[src/rtl/dmem_initiator.sv]
// Data-memory initiator: converts load/store requests to word-port accesses, tracks loads, aligns returns.
// Optional feature: define DMEM_ALIGN_CHECK_EN to drop misaligned accesses and pulse misalign.
module dmem_initiator #(
  parameter int READ_LAT = 3,
  parameter int HAZ_WIN  = 2
) (
  input  logic        clk,
  input  logic        rstn,
  input  logic        interlock,
  input  logic        req_valid,
  output logic        req_ready,
  input  logic        req_we,
  input  logic [1:0]  req_size,
  input  logic        req_signed,
  input  logic [31:0] req_addr,
  input  logic [63:0] req_wdata,
  input  logic [4:0]  req_rt,
  output logic        memory_used,
  output logic [31:0] addra,
  output logic [63:0] dina,
  output logic [7:0]  wea,
  output logic [31:0] addrb,
  input  logic [63:0] mem_doutb,
  output logic        ld_valid,
  output logic [63:0] ld_data,
  output logic [4:0]  ld_rt,
  output logic        hazard_stall,
  output logic        misalign
);

  typedef struct packed {
    logic       valid;
    logic [4:0] rt;
    logic [1:0] size;
    logic       sgn;
    logic [2:0] lane;
  } trk_t;

  typedef struct packed {
    logic        valid;
    logic [31:0] waddr;
  } hist_t;

  // trk[0] lines up with addrb, trk[READ_LAT] lines up with the returning mem_doutb.
  trk_t  trk  [READ_LAT+1];
  hist_t hist [HAZ_WIN];

  logic [31:0] req_waddr;
  logic [2:0]  size_mask;
  logic [7:0]  size_bytes;
  logic [2:0]  req_lane;
  logic        req_misalign;
  logic        hist_hit;
  logic        accept;
  logic        do_access;

  // NOTE: every always_comb output is given a default before any branch, so no latch is inferred.
  always_comb begin
    req_waddr  = {3'b000, req_addr[31:3]};
    size_mask  = 3'd7;
    size_bytes = 8'hff;
    case (req_size)
      2'd0: begin size_mask = 3'd0; size_bytes = 8'h01; end
      2'd1: begin size_mask = 3'd1; size_bytes = 8'h03; end
      2'd2: begin size_mask = 3'd3; size_bytes = 8'h0f; end
      2'd3: begin size_mask = 3'd7; size_bytes = 8'hff; end
    endcase
`ifdef DMEM_ALIGN_CHECK_EN
    req_misalign = |(req_addr[2:0] & size_mask);
    req_lane     = req_addr[2:0];
`else
    req_misalign = 1'b0;
    req_lane     = req_addr[2:0] & ~size_mask;
`endif
    hist_hit = 1'b0;
    for (int i = 0; i < HAZ_WIN; i++)
      if (hist[i].valid && hist[i].waddr == req_waddr) hist_hit = 1'b1;
  end

  assign hazard_stall = req_valid & ~req_we & hist_hit;
  assign req_ready    = ~interlock & ~hazard_stall;
  assign accept       = req_valid & req_ready;
  assign do_access    = accept & ~req_misalign;

  function automatic logic [63:0] align_load(input logic [63:0] word, input trk_t t);
    logic [63:0] sh;
    sh = word >> {t.lane, 3'b000};
    case (t.size)
      2'd0:    align_load = t.sgn ? {{56{sh[7]}},  sh[7:0]}  : {56'd0, sh[7:0]};
      2'd1:    align_load = t.sgn ? {{48{sh[15]}}, sh[15:0]} : {48'd0, sh[15:0]};
      2'd2:    align_load = t.sgn ? {{32{sh[31]}}, sh[31:0]} : {32'd0, sh[31:0]};
      default: align_load = sh;
    endcase
  endfunction

  // NOTE: sequential state uses non-blocking assignments so every register samples pre-edge values.
  always_ff @(posedge clk) begin
    if (!rstn) begin
      memory_used <= 1'b0;
      addra       <= '0;
      dina        <= '0;
      wea         <= '0;
      addrb       <= '0;
      ld_valid    <= 1'b0;
      ld_data     <= '0;
      ld_rt       <= '0;
      misalign    <= 1'b0;
      // NOTE: these small flop arrays are cleared on reset so in-flight loads and stale stores are discarded.
      for (int i = 0; i <= READ_LAT; i++) trk[i] <= '0;
      for (int i = 0; i < HAZ_WIN; i++) hist[i] <= '0;
    end else begin
      memory_used <= 1'b0;
      wea         <= '0;
      ld_valid    <= 1'b0;
      misalign    <= 1'b0;
      if (!interlock) begin
        hist[0].valid <= do_access & req_we;
        hist[0].waddr <= req_waddr;
        for (int i = 1; i < HAZ_WIN; i++) hist[i] <= hist[i-1];

        trk[0].valid <= do_access & ~req_we;
        trk[0].rt    <= req_rt;
        trk[0].size  <= req_size;
        trk[0].sgn   <= req_signed;
        trk[0].lane  <= req_lane;
        for (int i = 1; i <= READ_LAT; i++) trk[i] <= trk[i-1];

        if (trk[READ_LAT].valid) begin
          ld_valid <= 1'b1;
          ld_data  <= align_load(mem_doutb, trk[READ_LAT]);
          ld_rt    <= trk[READ_LAT].rt;
        end

        misalign <= accept & req_misalign;
        if (do_access) begin
          memory_used <= 1'b1;
          if (req_we) begin
            addra <= req_waddr;
            dina  <= req_wdata << {req_lane, 3'b000};
            wea   <= size_bytes << req_lane;
          end else begin
            addrb <= req_waddr;
          end
        end
      end
    end
  end

endmodule

[config.mk]
export PLATFORM = ihp-sg13g2
export DESIGN_NAME = dmem_initiator
export DESIGN_NICKNAME = d
export VERILOG_FILES = /design/src/rtl/dmem_initiator.sv
export SDC_FILE = /design/constraint.sdc
export NUM_CORES = 1
export LEC_CHECK = 0
export BUFFER_PORTS_ARGS = -buffer_cell sg13g2_buf_2
export CAP_MARGIN = 5
export CORE_ASPECT_RATIO = 0.5
export CORE_MARGIN = 20
export CORE_UTILIZATION = 40
export DETAILED_ROUTE_END_ITERATION = 10
export PLACE_DENSITY = 0.7
export SLEW_MARGIN = 20
export SYNTH_ARGS = -nofsm -noshare
export SYNTH_HDL_FRONTEND = slang
export SYNTH_SLANG_ARGS = --single-unit
[constraint.sdc]
create_clock -name clk -period 1.4 [get_ports clk]
set_input_delay 0.07 -clock clk [delete_from_list [all_inputs] [get_ports clk]]
set_output_delay 0.07 -clock clk [all_outputs]
set_load 0.02 [all_outputs]
* Word level (Yosys, flattened, before mapping)
Memories as Yosys holds them, arrays and structs flattened.
Index checks and enable logic that the tools add are counted.
** Storage, ports and cells
- RAM bits :: 114
- Memories :: 2
- Input port bits :: 173
- Bits in read-only memories :: 0
- Flip-flop bits (word level) :: 201
- Output and inout bits :: 210
- Bits in latches :: 0
** Cells by class
- Equal/unequal tests :: 7
- Shifts and indexed selects :: 3
- Order comparisons :: 0
- Divide/modulo/power cells :: 0
- Reduce and logical (&&, ||, !) cells :: 9
- Add/subtract/negate cells :: 0
- Bitwise gates (word level) :: 24
- $mul :: 0
- Mux-type cells :: 25
** Memory list
- hist :: depth 2, width 33, rd ports 2, clocked after Yosys merged registers in 0, wr ports 2, RTL line 46 : hist_t hist [HAZ_WIN];
- trk :: depth 4, width 12, rd ports 4, clocked after Yosys merged registers in 0, wr ports 4, RTL line 45 : trk_t trk [READ_LAT+1];
** Operators with widths (number)
- two-way mux 64 bit :: 3
- case mux 64 bit (3 select lines) :: 1
- == test 32 x 29 -> 1 bit :: 2
- left shift 64 x 6 -> 64 bit :: 1
- >> shifter 64 x 6 -> 64 bit :: 1
- two-way mux 12 bit :: 3
- two-way mux 33 bit :: 1
- two-way mux 32 bit :: 1
- case mux 8 bit (4 select lines) :: 1
- case mux 3 bit (4 select lines) :: 1
- two-way mux 1 bit :: 11
- bitwise OR 1 bit :: 11
- left shift 8 x 3 -> 8 bit :: 1
- bitwise AND 1 bit :: 6
- == test 2 bit (second input constant) :: 3
- AND reduction 3 bit :: 2
- two-way mux 5 bit :: 1
- inverter 1 bit :: 5
- == test 2 x 1 -> 1 bit (second input constant) :: 2
- logical NOT 2 bit :: 2
- OR reduction 4 bit :: 1
- bitwise AND 3 bit :: 1
- two-way mux 3 bit :: 1
- inverter 3 bit :: 1
- 4 further kinds :: 5

* Depth between registers and ports, before layout
Gate-level depths: netlist of run 1.
An unclocked memory read counts as a cell.
- Depth in word-level cells :: 11
- Depth in mapped cells :: 11

* Worst setup path after synthesis of run 1
OpenSTA, ideal clock, no wires.
- Kind :: register to register
- Start point :: memory trk[3][1] (netlist bit)
- End point :: register ld_data[32]
- Arrival :: 1210 ps
- Path buffers :: 5
- Data required time :: 1277 ps
- Stages on the path, launching flop included :: 12
- Clock period less this slack :: 1334 ps
- Path slack :: 66 ps
- Setup time :: 123 ps
- Cell sequence :: dfrbpq_1 buf_8 buf_16 mux2_1 mux4_1 nand3_1 and2_2 buf_8 nor2b_2 buf_8 buf_16 a21oi_2
** RTL lines
- start: declaration :: RTL line 45
- end signal: assignment :: RTL line 130 : ld_data <= align_load(mem_doutb, trk[READ_LAT]);
- end: declaration :: RTL line 25 : output logic [63:0] ld_data,

==> results of run 1 <==
[where the power goes]
group          internal (uW)  switching, uW
combinational            865           1050
clock                   5140           2680
sequential             12200           88.6
[worst min path at each step]
stage | from | cells past startpoint | slack, ns | end
floorplan | mem_doutb[62] | 2 | 0.17 | ld_data[62]
CTS | req_addr[21] | 3 | 0.0006 | addrb[18]
global route | req_addr[20] | 3 | 0.002 | hist[0][17]
detailed placement | req_rt[3] | 3 | 0.25 | trk[0][9]
finish | req_addr[28] | 3 | 0.03 | hist[0][25]
global placement | req_rt[3] | 3 | 0.25 | trk[0][9]
[cell usage after synthesis, drive strengths merged]
cell and count:
and4 2, or2 9, a21oi 268, inv 16, nor2 119, buf 208, tielo 1, mux2 111
or3 1, and3 10, nor3 54, xnor2 57, nor4 4, nand2 268, o21ai 94, tiehi 1
mux4 36, a22oi 54, nand3 4, and2 33, dfrbpq 309, a221oi 19, nand4 15, nor2b 5
nand2b 154
[kinds of logic after synthesis]
| kind of cell | count (synthesis) | synth area share |
|---|---|---|
| multiplexers | 147 | 0.106 |
| other | 2 | 0.000456 |
| AO/OA/AOI/OAI | 435 | 0.137 |
| AND/OR/NAND/NOR | 678 | 0.176 |
| flip-flops | 309 | 0.475 |
| buffers and inverters | 224 | 0.0783 |
| XOR/XNOR | 57 | 0.0260 |
[sequential cells by signal, indices dropped and copies added (netlist names)]
register and cells:
addra 29, dina 64, ld_data 64, trk 48
wea 8, ld_rt 5, memory_used 1, ld_valid 1
addrb 29, hist 60
[cell type report]
| type | instances | share of cell area |
|---|---|---|
| timing repair buffer | 739 | 0.175 |
| inverter | 16 | 0.00219 |
| sequential | 309 | 0.366 |
| multi-input combinational | 1317 | 0.347 |
| clock buffer | 50 | 0.0543 |
| tie | 316 | 0.0555 |
[through the flow]
stage           util  total power, uW
5_1_grt        0.527            22600
6_report       0.527            22100
3_5_place_dp   0.483            14200
3_3_place_gp   0.483            14200
4_1_cts        0.522            22100
2_1_floorplan      -            13500
[per-layer routing]
metal	wire (um)	vias to the layer above
Metal1	-	8074
Metal2	46400	7371
Metal3	31800	479
Metal4	3870	12
Metal5	98	-
[layout by cell type (no fill, tap or decap), drive strengths merged]
cell type,count
dlygate4sd3,36
nand3,4
a21oi,268
a22oi,54
inv,16
nand2b,154
nor2b,5
and4,2
buf,753
xnor2,57
dfrbpq,309
nor3,54
and3,10
a221oi,19
mux4,36
nand2,268
nand4,15
nor2,119
and2,33
nor4,4
tielo,7
o21ai,94
or3,1
mux2,111
or2,9
tiehi,309
[worst reg2reg max path, stage by stage (launching register included)]
cell and delay (ns):
dfrbpq_2 0.19, xnor2_1 0.13, nand4_1 0.19, buf_2 0.13
nor4_2 0.15, buf_1 0.11, a221oi_1 0.11, buf_8 0.16
buf_16 0.09, nand2b_1 0.12, a21oi_2 0.10
[repair_timing]
action,4_1_cts,5_1_grt
endpoints found under the hold margin,34,3
setup buffers,34,3
gates cloned,0,0
setup endpoints to repair,75,99
hold buffers,32,4
pin swaps,29,10
resized for setup,35,46
==> flow_summary_export.csv, run 1 <==
group,metric,value,unit
run_status,violations,"negative setup slack",
placement,dpl_cell_area,0.0379,mm2
timing,tns,-4.56,ns
setup_path,crit_chain,"xnor2_1 -> nand4_1 -> buf_2 -> nor4_2 -> a22oi_1 -> buf_4 -> nor2_2 -> and2_2 -> buf_8",
setup_path,timing.rr.end,"addrb[1]",
timing,hold_viol,0,
timing,holdWs,0.0335,ns
clock_tree,cts_tree,"done",
timing,drv_fanout,0,
timing,skew,0.0118,ns
clock_tree,numCtsBuffers,48,
logic_synthesis,synth_warnings,1,
die,start_util,0.406,
logic_synthesis,syn_area_per_cell,17.2,um2
die,tapCellCount,0,
grt,grtUsagemetal2,0.260,
logic_synthesis,synth_area_leaders,"dfrbpq_1 48%, a21oi_1 6.5%, mux2_1 6.3%",
layout,nets,2920,
grt,use_metal4,0.00389,
drt,vias_per_cell,5.80,
drt,route.vias.total,15900,
pwr,power_leakage,2.59,uW
setup_path,cp-start-kind,"register",
layout,multi_input_comb_area,0.0143,mm2
pwr,pwr_density_cell,534,mW/mm2
die,rows,52,
timing,finalSetupViolCount,32,
setup_path,crit_buf_inv,3,
logic_synthesis,syn-instance-count,1852,
pwr,worst_ir_drop_vdd,37900,uV
clock_tree,path_clk_slew,0.02,ns
timing,rsz0062_at_grt,"yes",
grt,track_usage,0.0979,
timing,finalCritPeriodShare,1.18,
min_path,min_path_type,"input pin to register",
setup_path,required,1.33,ns
layout,fin_cells,2747,
setup_path,ff2ff_path_depth,10,
setup_path,reg2reg_slack,-0.21,ns
drt,ant_nets,0,
layout,diodes,0,
setup_path,arrival,1.58,ns
timing,maxSlewViolCount,0,
setup_path,cp_max_fo,3,
logic_synthesis,ys_ff_latch,309,
placement,dpl.hpwl,66900,um
timing,relSlewSlack,0.881,
clock_tree,clockRootBuffer,"buf_16",
logic_synthesis,syn_area,0.0319,mm2
clock_tree,numClockSinks,309,
die,die_h,240,um
grt,grt_pass1_vias,16000,
layout,fillers,4319,
grt,grt_util_metal3,0.140,
drt,wl,82200,um
job,drv_cap,0,
setup_path,crit_family,"simple AND/OR/NAND/NOR gates",
setup_path,critPathCapture,"hazard_stall",
die,die_w,439,um
layout,seq_area,0.0151,mm2
drt,wl_per_cell,29.9,um
layout,layout-area-overhead-vs-synth,29.8,%
die,io_pins,383,
drt,drtPass1Iterations,5,
logic_synthesis,synth.distinct_cells,35,
die,die_area,0.105,mm2
setup_path,cp-end-kind,"output port",
layout,drive_above_1_share,0.225,
setup_path,startpoint,"hist[0][36]",
logic_synthesis,yosysSeqAreaShare,0.475,
clock_tree,clk_latency,0.28,ns
setup_path,crit_type,"register to output port",
timing,period_needed,1.65,ns
logic_synthesis,yosysTopAreaCell,"dfrbpq_1",
placement,portBuffers,375,
setup_path,path_depth,9,
clock_tree,cts_max_level,3,
grt,antenna_found_initial,0,
setup_path,max_stage_delay,0.19,ns
grt,grt_max_degree,9,
grt,busiest_layer,"Metal2",
layout,finalInstanceArea,0.0413,mm2
placement,dp.cells,2649,
timing,layout_setup_ws,-0.251,ns
clock_tree,cts_buffer_depth,3,
timing,worst-slew-pin-transition,0.299,ns
placement,place_ws,-0.114,ns
run_status,outcome,"finished, violations left",
drt,drc,0,
grt,globalRouteOverflowTotal,0,
grt,grt_pass1_wl,120000,um
timing,fmax,0.606,GHz
setup_path,cpMaxStageDelayCell,"dfrbpq_2",
drt,drtIter0Drc,1045,
logic_synthesis,yosysTopAreaCellShare,0.475,
placement,gp_congestion,0.503,
die,coreArea,0.0784,mm2
setup_path,worstReg2RegStart,"hist[0][36]",
Power figures use the tool's default switching activity.
==> run 2, diff against run 1 <==
--- a/config.mk
+++ b/config.mk
@@ -11,7 +11,6 @@
 export CORE_MARGIN = 20
 export CORE_UTILIZATION = 40
 export DETAILED_ROUTE_END_ITERATION = 10
-export PLACE_DENSITY = 0.7
 export SLEW_MARGIN = 20
 export SYNTH_ARGS = -nofsm -noshare
 export SYNTH_HDL_FRONTEND = slang
==> run 2 against run 1 <==
The flow still finishes with violations (negative setup slack). Via count down 1.2%. Wire length up 0.18%. Register-to-register slack better by 0.10 ns. Core utilization decreased by 0.17 points. Clock skew fell by 0.0032 ns. Count of clock-buffer cells in the layout stayed put. Total power is essentially flat. First-iteration DRC count is 9.9% lower. Die area unchanged. Global-route usage grew 0.060 points. Hold slack better by 0.020 ns. Largest cell class unchanged. Highest routed layer unchanged.
==> flow_summary_export.csv, run 2 (synthesized netlist as in run 1, its figures left out) <==
group,metric,value,unit
run_status,outcome,"finished, violations left",
run_status,violations,"negative setup slack",
pwr,netSwitchingFraction,0.174,
drt,wl_per_cell,29.9,um
layout,diodes,0,
setup_path,cp-start-kind,"register",
clock_tree,numClockSinks,309,
timing,hold_viol,0,
timing,layout_setup_ws,-0.150,ns
timing,finalSetupViolCount,33,
pwr,power_leakage,2.57,uW
clock_tree,cts_max_level,3,
layout,drive_above_1_share,0.218,
setup_path,required,1.33,ns
die,tapCellCount,0,
layout,fillers,4445,
drt,drc,0,
drt,wl,82400,um
timing,tns,-3.19,ns
drt,route.vias.total,15700,
drt,ant_nets,0,
grt,grt_pass1_vias,15900,
pwr,power_frac_comb,0.085,
setup_path,crit_chain,"xnor2_1 -> nand4_1 -> nor4_2 -> a22oi_1 -> buf_4 -> nor2_2 -> a21oi_1 -> buf_2",
clock_tree,numCtsBuffers,48,
drt,metal4_length,2690,um
drt,metal2_length,46900,um
clock_tree,cts_buffer_depth,3,
setup_path,cp-end-kind,"output port",
setup_path,cpMaxStageDelayCell,"dfrbpq_1",
pwr,p_clk_frac,0.356,
clock_tree,cts_tree,"done",
timing,worst-slew-pin-transition,0.349,ns
clock_tree,clockRootBuffer,"buf_16",
die,start_util,0.406,
setup_path,crit_family,"simple AND/OR/NAND/NOR gates",
setup_path,arrival,1.48,ns
drt,metal3_wirelength,32800,um
layout,layout_commonest_cell,"buf_2",
setup_path,cp_max_fo,3,
drt,drtIter0Drc,942,
pwr,pwr_density_cell,535,mW/mm2
drt,drtPass1Iterations,5,
pwr,cellInternalPower,18200,uW
grt,grt_max_degree,9,
timing,fmax,0.645,GHz
clock_tree,clk_latency,0.28,ns
placement,dpl.hpwl,67300,um
pwr,worst_ir_drop_vdd,17400,uV
layout,final_util,0.526,
die,die_h,240,um
die,die_w,439,um
layout,nets,2926,
grt,grt_pass1_wl,120000,um
min_path,min_path_type,"input pin to register",
setup_path,crit_buf_inv,2,
setup_path,max_stage_delay,0.20,ns
pwr,power_frac_seq,0.559,
pwr,power_switching,3840,uW
timing,finalCritPeriodShare,1.11,
timing,skew,0.00857,ns
timing,maxSlewViolCount,0,
job,drv_cap,0,
layout,layout_common_cells,"418 x buf_2, 309 x tiehi, 305 x dfrbpq_1",
die,coreArea,0.0784,mm2
timing,drv_fanout,0,
grt,antenna_found_initial,0,
drt,vias_per_cell,5.72,
layout,layout-area-overhead-vs-synth,29.4,%
grt,globalRouteOverflowTotal,0,
placement,portBuffers,375,
clock_tree,path_clk_slew,0.02,ns
timing,relSlewSlack,0.861,
timing,period_needed,1.55,ns
grt,track_usage,0.0985,
die,rows,52,
layout,top_regs,"dina: 64 flops, ld_data: 64 flops, hist: 60 flops",
die,die_area,0.105,mm2
placement,gp_congestion,0.518,
setup_path,crit_type,"register to output port",
die,io_pins,383,
timing,rsz0062_at_grt,"yes",
[run 2: changes by cell type in the layout (fill, tap and decap cells not counted), sizes merged]
cell | previous run | this run
buf | 753 | 763
dlygate4sd3 | 36 | 32
[run 2: per-stage QoR]
stage / instance area (um2) / std cells / hold slack (ns) / total power (uW) / setup WS (ns)
4_1_cts: 40700 / 2742 / 0.00252 / 22100 / -0.262
5_1_grt: 41200 / 2753 / 0.0226 / 22700 / -0.327
3_5_place_dp: 37800 / 2654 / 0.264 / 14200 / -0.124
2_1_floorplan: 34100 / 2166 / 0.172 / 13500 / 0.0664
3_3_place_gp: 37800 / 2654 / 0.259 / 14200 / -0.0876
6_report: 41200 / 2753 / 0.0535 / 22100 / -0.150
[run 2: what timing repair did]
action / in CTS / in global routing
pin swaps: 9 / 34
hold buffers: 32 / 0
endpoints found under the setup margin: 83 / 103
resized for setup: 12 / 68
endpoints found under the hold margin: 32 / 0
setup buffers: 7 / 11
[run 2: layout make-up]
cell class              count  area [um2]  share of cell area
flip-flops and latches    309       15100               0.367
multi-input cells        1317       14300               0.347
repair buffers            745        7140               0.173
tie cells                 316        2290              0.0556
clock buffers              50        2250              0.0545
inverters                  16        90.7             0.00220
[run 2: worst min-delay path, cell delays in order]
cell and delay, ns:
buf_2 0.12, nand2_2 0.05, a21oi_1 0.05
[run 2: per-layer routing]
layer / global-route usage / share of wire / vias to the layer above
Metal5: 0 / 0.000061 / -
Metal4: 0.00214 / 0.033 / 4
Metal3: 0.145 / 0.40 / 379
Metal2: 0.258 / 0.57 / 7257
Metal1: - / - / 8105
[run 2: final timing paths]
| path | startpoint | to | slack (ns) | depth (start not counted) |
|---|---|---|---|---|
| worst min-delay path | req_addr[3] | addrb[0] | 0.05 | 3 |
| worst max register to register | hist[0][10] | addrb[14] | -0.11 | 10 |
| worst max-delay path | hist[0][16] | req_ready | -0.15 | 8 |
| worst min register to register | trk[3][8] | ld_rt[2] | 0.29 | 2 |
[run 2: power groups by stage]
stage	combinational (uW)	sequential (uW)	clock, uW
floorplan	1050	12500	0
global placement	1750	12400	0
detailed placement	1760	12400	0
CTS	1830	12300	7950
global route	2040	12300	8270
finish	1880	12300	7860
==> run 3, diff against run 2 <==
--- a/config.mk
+++ b/config.mk
@@ -11,6 +11,9 @@
 export CORE_MARGIN = 20
 export CORE_UTILIZATION = 40
 export DETAILED_ROUTE_END_ITERATION = 10
+export GPL_ROUTABILITY_DRIVEN = 0
+export PLACE_DENSITY_LB_ADDON = 0.3
+export SETUP_SLACK_MARGIN = 0.2
 export SLEW_MARGIN = 20
 export SYNTH_ARGS = -nofsm -noshare
 export SYNTH_HDL_FRONTEND = slang
==> run 3 against run 2 <==
The run still ends with negative setup slack unresolved. Via count is 1.8% higher. Count of clock-buffer cells in the layout stayed put. Cell area is 2.6% higher. Fmax is 1.8% lower. Sequential share of layout area is 0.91 points lower. Largest cell class unchanged. Die area stayed put. Wire length is 0.10% higher. Non-clock buffer count is 37 higher. Critical path depth is 4 higher. Hold slack worse by 0.015 ns. Core utilization is 1.3 points higher.
==> flow_summary_export.csv, run 3 (synthesized netlist as in run 1, its figures left out) <==
group,metric,value,unit
drt,drtIter0Drc,1039,
clock_tree,cts_buffer_depth,3,
layout,multi_input_comb_area,0.0144,mm2
drt,ant_nets,0,
timing,fmax,0.633,GHz
drt,wl,82400,um
grt,grt_pass1_vias,16200,
timing,worst-slew-pin-transition,0.325,ns
setup_path,crit_type,"register to register",
grt,grt_max_degree,9,
timing,finalSetupViolCount,35,
setup_path,max_stage_delay,0.20,ns
drt,vias_per_cell,5.74,
clock_tree,numCtsBuffers,48,
die,rows,52,
min_path,min_path_type,"input pin to register",
layout,fillers,4399,
grt,grt_pass1_wl,121000,um
die,start_util,0.406,
setup_path,cp-end-kind,"register",
pwr,power_leakage,2.53,uW
die,coreArea,0.0784,mm2
setup_path,cpMostUsedCell,"buf_1",
drt,topRoutingLayerUsed,"Metal4",
setup_path,crit_family,"simple AND/OR/NAND/NOR gates",
drt,drtPass1Iterations,5,
setup_path,cp_max_fo,3,
timing,period_needed,1.58,ns
placement,dpl.hpwl,66600,um
drt,metal2_length,46400,um
setup_path,worstReg2RegStart,"hist[0][42]",
timing,skew,0.00575,ns
setup_path,crit_buf_inv,6,
clock_tree,cts_max_level,3,
pwr,pwr_density_cell,523,mW/mm2
timing,rsz0062_at_grt,"yes",
drt,metal4_length,4030,um
die,io_pins,383,
timing,drv_fanout,0,
run_status,outcome,"finished, violations left",
setup_path,required,1.56,ns
timing,hold_viol,0,
drt,metal3_wirelength,32100,um
die,die_h,240,um
grt,antenna_found_initial,0,
layout,drive_above_1_share,0.234,
job,drv_cap,0,
grt,globalRouteOverflowTotal,0,
grt,track_usage,0.0983,
placement,portBuffers,375,
pwr,worst_ir_drop_vdd,8430,uV
layout,diodes,0,
layout,top_regs,"dina: 64 flops, ld_data: 64 flops, hist: 60 flops",
drt,drc,0,
clock_tree,clk_latency,0.27,ns
setup_path,startpoint,"hist[0][42]",
layout,layout_common_cells,"432 x buf_2, 309 x tiehi, 302 x dfrbpq_1",
setup_path,crit_chain,"xnor2_1 -> nand4_1 -> nor4_2 -> a22oi_1 -> nor2_2 -> buf_1 -> buf_1 -> buf_1 -> buf_1 -> buf_1 -> buf_2 -> nor2_2",
placement,place_ws,-0.114,ns
layout,nets,2963,
clock_tree,clockRootBuffer,"buf_16",
min_path,worstHoldStart,"req_addr[3]",
setup_path,arrival,1.73,ns
timing,relSlewSlack,0.870,
clock_tree,numClockSinks,309,
timing,maxSlewViolCount,0,
layout,layout-area-overhead-vs-synth,32.7,%
run_status,violations,"negative setup slack",
timing,finalCritPeriodShare,1.13,
drt,wl_per_cell,29.6,um
layout,seq_area,0.0152,mm2
clock_tree,path_clk_slew,0.03,ns
drt,route.vias.total,16000,
setup_path,cpMaxStageDelayCell,"a22oi_1",
die,die_area,0.105,mm2
timing,layout_setup_ws,-0.179,ns
layout,layout_commonest_cell,"buf_2",
setup_path,cp-start-kind,"register",
clock_tree,cts_tree,"done",
die,tapCellCount,0,
die,die_w,439,um
layout,final_util,0.539,
-- run 3: cell types whose count changed in the layout (fill, tap and decap cells not counted), sizes merged --
cell         previous run  this run
dlygate4sd3            32        39
buf                   763       793
-- run 3: metal layers --
| metal | track usage | vias up |
|---|---|---|
| Metal1 | - | 8156 |
| Metal2 | 0.261 | 7346 |
| Metal3 | 0.141 | 524 |
| Metal4 | 0.00306 | 0 |
| Metal5 | 0 | - |
-- run 3: worst paths after layout --
check                              endpoint  slack (ns)  depth (start not counted)
worst max-delay path            memory_used       -0.18                         12
worst min-delay path               addra[0]        0.04                          3
worst max register to register  memory_used       -0.18                         12
worst min register to register    trk[2][1]        0.29                          2
-- run 3: area by class of cell --
class	count	share of cell area
flip-flops and latches	309	0.358
multi-input cells	1317	0.341
repair buffers	782	0.191
tie cells	316	0.0543
clock buffers	50	0.0531
inverters	16	0.00215
-- run 3: power by group --
group	switching (uW)	internal [uW]	total (uW)
combinational	1050	849	1900
clock	2720	5140	7860
sequential	84.6	12200	12300
-- run 3: worst register-to-register path: stages (launching register included) --
cell	delay (ns)
dfrbpq_1	0.18
xnor2_1	0.17
nand4_1	0.17
nor4_2	0.18
a22oi_1	0.20
nor2_2	0.11
buf_1	0.09
buf_1	0.07
buf_1	0.07
buf_1	0.06
buf_1	0.07
buf_2	0.07
nor2_2	0.03
-- run 3: per-stage QoR --
stage / total power, uW / hold slack, ns / setup TNS, ns / cells / cell area [um2]
floorplan: 13500 / 0.172 / 0 / 2166 / 34200
global placement: 14200 / 0.257 / -1.58 / 2654 / 37800
detailed placement: 14200 / 0.259 / -3.93 / 2655 / 37900
CTS: 22200 / 0.000743 / -3.99 / 2773 / 41900
global route: 22700 / 0.0137 / -9.69 / 2790 / 42300
finish: 22100 / 0.0387 / -4.15 / 2790 / 42300
-- run 3: what timing repair did --
action                                  in CTS  in global routing
endpoints found under the setup margin      96                104
gates resized for setup                    121                 29
setup buffers                               29                 17
hold buffers                                39                  0
pin swaps                                   61                 36
hold endpoints to repair                    39                  0
